## src/rtl/alarm_sequencer.sv

```systemverilog
// alarm_sequencer: alarm-time registers, set/arm/ring/snooze control FSM for the timekeeper.
module alarm_sequencer #(
    parameter int HW           = 2,
    parameter int MW           = 3,
    parameter int RING_TIMEOUT = 8,
    parameter int SNOOZE_TICKS = 4,
    parameter int MAX_SNOOZE   = 3,
    parameter int CW           = 4
) (
    input  logic          clk,
    input  logic          reset,
    input  logic          tick,
    input  logic [HW-1:0] cur_hours,
    input  logic [MW-1:0] cur_minutes,
    input  logic          btn_set,
    input  logic          btn_inc,
    input  logic          btn_snooze,
    input  logic          btn_off,
    output logic [HW-1:0] alarm_hours,
    output logic [MW-1:0] alarm_minutes,
    output logic          buzzer,
    output logic          armed,
    output logic [2:0]    state,
    output logic [1:0]    snooze_cnt
);
    typedef enum logic [2:0] {
        IDLE    = 3'd0,
        SET_H   = 3'd1,
        SET_M   = 3'd2,
        ARMED   = 3'd3,
        RINGING = 3'd4,
        SNOOZE  = 3'd5
    } state_e;

    state_e        state_q, state_d;
    logic [HW-1:0] hours_q, hours_d;
    logic [MW-1:0] minutes_q, minutes_d;
    logic [CW-1:0] ring_q, ring_d, snz_q, snz_d;
    logic [1:0]    sc_q, sc_d;
    logic          buzzer_q, buzzer_d, armed_q, armed_d, match_q, match;

    assign match = (cur_hours == hours_q) && (cur_minutes == minutes_q);

    always_comb begin
        state_d   = state_q;
        hours_d   = hours_q;
        minutes_d = minutes_q;
        ring_d    = ring_q;
        snz_d     = snz_q;
        sc_d      = sc_q;
        case (state_q)
            IDLE: if (btn_set) state_d = SET_H;
            SET_H: begin
                if (btn_off) state_d = IDLE;
                else if (btn_set) state_d = SET_M;
                else if (btn_inc) hours_d = hours_q + 1'b1;
            end
            SET_M: begin
                if (btn_off) state_d = IDLE;
                else if (btn_set) state_d = ARMED;
                else if (btn_inc) minutes_d = minutes_q + 1'b1;
            end
            ARMED: begin
                if (btn_off) state_d = IDLE;
                else if (btn_set) state_d = SET_H;
                else if (match && !match_q) begin
                    state_d = RINGING;
                    ring_d  = '0;
                    sc_d    = '0;
                end
            end
            RINGING: begin
                if (btn_off) state_d = ARMED;
                else if (btn_snooze && sc_q < 2'(MAX_SNOOZE)) begin
                    state_d = SNOOZE;
                    sc_d    = sc_q + 1'b1;
                    snz_d   = '0;
                end else if (tick) begin
                    ring_d  = ring_q + 1'b1;
                    state_d = (ring_q == CW'(RING_TIMEOUT - 1)) ? ARMED : RINGING;
                end
            end
            SNOOZE: begin
                if (btn_off) state_d = ARMED;
                else if (tick && snz_q == CW'(SNOOZE_TICKS - 1)) begin
                    state_d = RINGING;
                    ring_d  = '0;
                end else if (tick) snz_d = snz_q + 1'b1;
            end
            default: state_d = IDLE;
        endcase
        // Decoded from the next state so the registered flags line up with state.
        buzzer_d = state_d == RINGING;
        armed_d  = state_d == ARMED || state_d == RINGING || state_d == SNOOZE;
    end

    always_ff @(posedge clk or posedge reset) begin
        if (reset) begin
            state_q   <= IDLE;
            hours_q   <= '0;
            minutes_q <= '0;
            ring_q    <= '0;
            snz_q     <= '0;
            sc_q      <= '0;
            buzzer_q  <= 1'b0;
            armed_q   <= 1'b0;
            match_q   <= 1'b0;
        end else begin
            state_q   <= state_d;
            hours_q   <= hours_d;
            minutes_q <= minutes_d;
            ring_q    <= ring_d;
            snz_q     <= snz_d;
            sc_q      <= sc_d;
            buzzer_q  <= buzzer_d;
            armed_q   <= armed_d;
            match_q   <= match;
        end
    end

    assign alarm_hours   = hours_q;
    assign alarm_minutes = minutes_q;
    assign buzzer        = buzzer_q;
    assign armed         = armed_q;
    assign state         = state_q;
    assign snooze_cnt    = sc_q;
endmodule

```

## config.mk

```make
export PLATFORM = asap7
export DESIGN_NAME = alarm_sequencer
export DESIGN_NICKNAME = d
export VERILOG_FILES = /design/src/rtl/alarm_sequencer.sv
export SDC_FILE = /design/constraint.sdc
export NUM_CORES = 1
export LEC_CHECK = 0
export BUFFER_PORTS_ARGS = -buffer_cell BUFx2_ASAP7_75t_R
export CORE_MARGIN = 1
export CORE_UTILIZATION = 55
export CORNER = BC
export CTS_CLUSTER_DIAMETER = 30
export DETAILED_ROUTE_END_ITERATION = 6
export GPL_TIMING_DRIVEN = 0
export PLACE_DENSITY = 0.78
export SYNTH_ARGS = -nofsm -noshare
export SYNTH_HDL_FRONTEND = slang
export SYNTH_SLANG_ARGS = --single-unit
```

## constraint.sdc

```tcl
# times in ps, capacitances in fF
create_clock -name clk -period 330 [get_ports clk]
set_input_delay 66 -clock clk [delete_from_list [all_inputs] [get_ports clk]]
set_output_delay 66 -clock clk [all_outputs]
set_load 2 [all_outputs]
```

==> flow_summary.ini, run 1 <==
[status]
status = finished, final reports clean

[worst_setup_path]
cp.depth = 4
worstSetupPathType = reg -> out
worstPathArrival_ps = 136
crit_start = state[1]
critPathBufInv = 4
critPathTopFamily = buffers and inverters
critPathSlowestCell = DFFASRHQNx1
r2r_start = snooze_cnt[1]
rrSetupSlack_ps = 136
crit_path_end_kind = primary output
start_kind = register
reg2reg_depth = 5
cp_slowest_stage_delay_ps = 46
crit_chain = BUFx6f, INVx5, BUFx12f, BUFx2
crit_end = state[1]
rr_endpoint = ring_q[2]
crit_required_ps = 264
path_max_fanout = 10

[sta]
clock_skew_ps = 3.05
worst_pin_slew_ps = 127
finalCritPeriodShare_pct = 61.2
fin_crit_ps = 202
fmax_ghz = 4.95
setup_violations = 0
tns_ps = 0
hold_slack_ps = 47.1
relSlewSlack_pct = 60.3
drv_slew = 0
hold_violations = 0
rsz0062_at_grt = no

[routing]
first_pass_iters = 3
vias = 1581
drtIter0Drc = 13
wl_um = 380
viasPerCell = 6.43
drc = 0
wl_per_cell_um = 1.54
ant_nets = 0

[cts]
clk_latency_ps = 35
clock_path_buffers = 2
cts_resized = 0
cts_root_buf = BUFx2
cts.clk_slew.worst_paths_ps = 26
cts_buffers = 3
cts_sinks = 21
cts_tree = done
holdBufCountCts = 0
postCtsSetupBuffers = 0
h-tree-depth = 1

[yosys]
async_reset_ff_share_pct = 100
ys_seq_area_share_pct = 36.7
netlist_top_cells_area = DFFASRHQNx1 37%, AO31x2 4.3%, INVx1 4.0%, XNOR2x2 3.7%, AND3x1 3.6%
synth_cells = 156
synth_cell_types = 36
syn-cell-area_um2 = 21.7
yosys_warnings = 1
ys_ff_latch = 21
syn_area_per_cell_um2 = 0.139
yosysTopAreaCellShare_pct = 36.7
ys.flop_type = DFFASRHQNx1
yosysTopAreaCell = DFFASRHQNx1

[die]
initial_core_util_pct = 58.7
dieArea_um2 = 68.5
std_cell_rows = 22
die-width_um = 8.28
boundaryPins = 24
core_um2 = 36.9
die_h_um = 8.28

[job]
maxCapViolCount = 0

[global_routing]
overflow = 0
grt_pass1_vias = 1494
grt_pass1_wl_um = 632
grt_max_degree = 22
grt_usage_pct = 7.13

[cells_and_area]
area_growth_syn_to_layout_pct = 18.7
drive_gt1_share_pct = 38.6
final_cell_mix = 28 x BUFx2, 21 x DFFASRHQNx1, 21 x TIEHIx1
diodes = 0
final_common_cell = BUFx2
fin_nets = 215

[power]
power_density_nw_per_um2 = 16500
ir_drop_mv = 4.78
p_leak_nw = 13.7

[placed_design]
dp_hpwl_um = 307
port_buffers = 22
place_congestion = 0.492

[worst_hold_path]
min_path_type = in -> reg
## synthesized netlist by cell type, types with 2 or more instances
cell / n
AND2x2: 4
AND3x1: 9
AND4x1: 3
AND4x2: 5
AO21x1: 6
AO221x2: 2
AO31x2: 4
AOI21x1: 4
AOI22x1: 2
BUFx2: 2
BUFx3: 2
BUFx6f: 2
DFFASRHQNx1: 21
INVx1: 20
INVx2: 3
NAND2x1: 8
NOR2x1: 7
OA211x2: 2
OA21x2: 6
OAI21x1: 5
OR2x2: 5
OR3x1: 6
OR3x2: 3
OR4x1: 4
OR5x1: 4
XNOR2x2: 5
XOR2x2: 3
## stage by stage
| stage | instance area, µm² | util, % | total power [mW] | instances | setup WS (ps) |
|---|---|---|---|---|---|
| 2_1_floorplan | 22.5 | - | 0.337 | 176 | 129 |
| 3_5_place_dp | 25.4 | 68.9 | 0.381 | 242 | 119 |
| 4_1_cts | 25.7 | 69.7 | 0.425 | 246 | 129 |
| 3_3_place_gp | 25.4 | 68.9 | 0.378 | 242 | 119 |
| 5_1_grt | 25.7 | 69.7 | 0.437 | 246 | 123 |
| 6_report | 25.7 | 69.7 | 0.424 | 246 | 128 |
## cell families after synthesis
logic type | after synthesis | synth area share [%]
XOR/XNOR | 8 | 5.92
AO/OA/AOI/OAI | 36 | 21.9
buffers and inverters | 31 | 9.35
flip-flops | 21 | 36.7
other | 1 | 0.202
AND/OR/NAND/NOR | 59 | 25.8
## how the worst min path moves through the flow
| stage | from | endpoint | slack (ps) | cells past startpoint |
|---|---|---|---|---|
| 2_1_floorplan | snooze_cnt[1] | snooze_cnt[1] | 45 | 1 |
| 3_3_place_gp | snooze_cnt[1] | snooze_cnt[1] | 46 | 1 |
| 3_5_place_dp | snooze_cnt[1] | snooze_cnt[1] | 47 | 1 |
| 4_1_cts | cur_hours[1] | match_q | 47 | 3 |
| 5_1_grt | cur_hours[1] | match_q | 47 | 3 |
| 6_report | cur_hours[1] | match_q | 47 | 3 |
## report_power, final
group / leakage, nW / total, mW / internal, mW / switching, mW
registers: 2.37 / 0.156 / 0.121 / 0.0352
logic: 11.2 / 0.222 / 0.115 / 0.108
clock network: 0.174 / 0.0456 / 0.0163 / 0.0294
## worst register-to-register path: stages (launching register included)
cell	delay, ps
DFFASRHQNx1	58
OA21x2	26
OR5x1	37
AO32x1	24
AO21x2	22
AO221x2	27
## area by class of cell
class / count / area (µm²)
Tie cell: 21 / 0.919
Sequential cell: 21 / 7.96
Clock buffer: 4 / 0.292
Tap cell: 44 / 1.28
Fill cell: 204 / 11.2
Multi-Input combinational cell: 103 / 11.6
Timing Repair Buffer: 22 / 1.60
Buffer: 7 / 0.875
Inverter: 24 / 1.15
## metal layers
| layer | vias up | wire, µm | GRT usage [%] |
|---|---|---|---|
| M3 | 72 | 188 | 14.5 |
| M6 | 0 | 0 | 0 |
| M4 | 13 | 32 | 2.09 |
| M7 | - | 0 | 0 |
| M5 | 0 | 14 | 2.32 |
| M1 | 617 | - | - |
| M2 | 879 | 145 | 15.7 |
## flip-flops by register name, indices dropped and copies added (netlist names)
register and flops:
armed 1, match_q 1, state 3, snooze_cnt 2
ring_q 4, alarm_hours 2, alarm_minutes 3, snz_q 4
buzzer 1
(Power assumes the default switching activity.)
==> run 2, diff against run 1 <==
- CORE_UTILIZATION: 55 -> 52
- clock period: 330 -> 170 ps (I/O delays scaled with it)
==> flow_summary.ini, run 2 (synthesized netlist as in run 1, its figures left out) <==
[job]
maxCapViolCount = 0

[worst_hold_path]
hold_depth = 3
min_path_type = in -> reg

[worst_setup_path]
crit_end = ring_q[2]
worstPathArrival_ps = 222
path_max_fanout = 5
r2r_start = state[2]
crit_path_end_kind = register
crit_required_ps = 204
rrSetupSlack_ps = -18
rr_endpoint = ring_q[2]
crit_start = state[2]
worstSetupPathType = reg -> reg
start_kind = register
reg2reg_depth = 5

[cts]
cts_root_buf = BUFx2
clock_path_buffers = 2
cts.clk_slew.worst_paths_ps = 28
h-tree-depth = 1
clk_latency_ps = 36
cts_tree = done
cts_buffers = 3
cts_sinks = 21

[routing]
wl_m4_um = 45
viasPerCell = 6.49
wl_per_cell_um = 1.65
first_pass_iters = 3
drc = 0
ant_nets = 0
drtIter0Drc = 56
wl_m2_um = 155
wl_um = 441
wl_m3_um = 229
vias = 1740

[sta]
worst_pin_slew_ps = 132
hold_violations = 0
tns_ps = -128
hold_slack_ps = 14.2
fin_crit_ps = 188
drv_slew = 0
finalCritPeriodShare_pct = 111
rsz0062_at_grt = yes
clock_skew_ps = 3.62
fin_ws_ps = -18.3
setup_violations = 14
fmax_ghz = 5.31
relSlewSlack_pct = 58.8

[placed_design]
port_buffers = 22
dp_hpwl_um = 308
placed_area_um2 = 25.5
place_congestion = 0.510

[die]
boundaryPins = 24
initial_core_util_pct = 54.3
die-width_um = 8.45
std_cell_rows = 23
die_h_um = 8.45
core_um2 = 39.9
dieArea_um2 = 71.5

[cells_and_area]
final_cell_mix = 23 x BUFx3, 23 x BUFx2, 21 x DFFASRHQNx1, 21 x TIEHIx1, 18 x INVx1
drive_gt1_share_pct = 46.4
fin_nets = 235
top_regs = ring_q x4, snz_q x4
diodes = 0
area_growth_syn_to_layout_pct = 29.4
final_area_um2 = 28.0

[status]
status = complete, but fails checks
failed_checks = setup timing

[power]
power_uw = 957
power_density_nw_per_um2 = 34100
p_leak_nw = 16.4
ir_drop_mv = 9.27

[global_routing]
grt_pass1_wl_um = 717
grt_max_degree = 22
overflow = 0
grt_usage_pct = 7.87
grt_pass1_vias = 1646
-- run 2: cell count changes in the layout (fill, tap and decap cells not counted), sizes merged --
cell / change
BUF: +20
-- run 2: repair_timing --
item | 4_1_cts | 5_1_grt
setup buffers | 16 | 4
hold buffers | 0 | 0
pin swaps | 15 | 2
endpoints found under the setup margin | 14 | 22
resized for setup | 5 | 7
-- run 2: worst min path at each step --
stage                        from            end  slack, ps
floorplan            cur_hours[1]        match_q         40
global placement    snooze_cnt[0]  snooze_cnt[0]         46
detailed placement  snooze_cnt[0]  snooze_cnt[0]         47
CTS                  cur_hours[1]        match_q         13
global route         cur_hours[1]        match_q         12
finish               cur_hours[1]        match_q         14
-- run 2: layer usage --
metal  global-route usage, %  part of all wire [%]  vias up
M1                         -                     -      657
M2                      17.1                    35      953
M3                      16.9                    52      115
M4                      2.40                    10       15
M5                      1.83                   2.3        0
M6                         0                     0        0
M7                         0                     0        -
-- run 2: area by class of cell --
class / instances / area (µm²)
timing repair buffer: 42 / 3.51
clock buffer: 4 / 0.452
multi-input combinational: 103 / 11.7
inverter: 24 / 1.18
buffer: 7 / 0.948
fill: 213 / 11.9
sequential: 21 / 7.96
tie: 21 / 0.919
tap: 46 / 1.34
-- run 2: metrics by stage --
| step | setup WS, ps | cells | utilization (%) |
|---|---|---|---|
| finish | -18.3 | 268 | 70.3 |
| global route | -21.6 | 268 | 70.3 |
| CTS | -15.5 | 264 | 68.9 |
| detailed placement | -19.5 | 244 | 63.9 |
| global placement | -18.2 | 244 | 63.9 |
| floorplan | -12.2 | 176 | - |
-- run 2: critical path: stages, from the launching register on --
cell         delay (ps)
DFFASRHQNx1          57
INVx2                14
OR5x1                42
AO32x1               24
AO21x2               22
AO221x2              26
-- run 2: power breakdown --
part / internal, mW / switching [mW] / leakage (nW) / total (mW)
clock network: 0.0639 / 0.0597 / 0.359 / 0.124
logic: 0.297 / 0.248 / 13.7 / 0.545
registers: 0.235 / 0.0537 / 2.37 / 0.288
total: 0.596 / 0.361 / 16.4 / 0.957
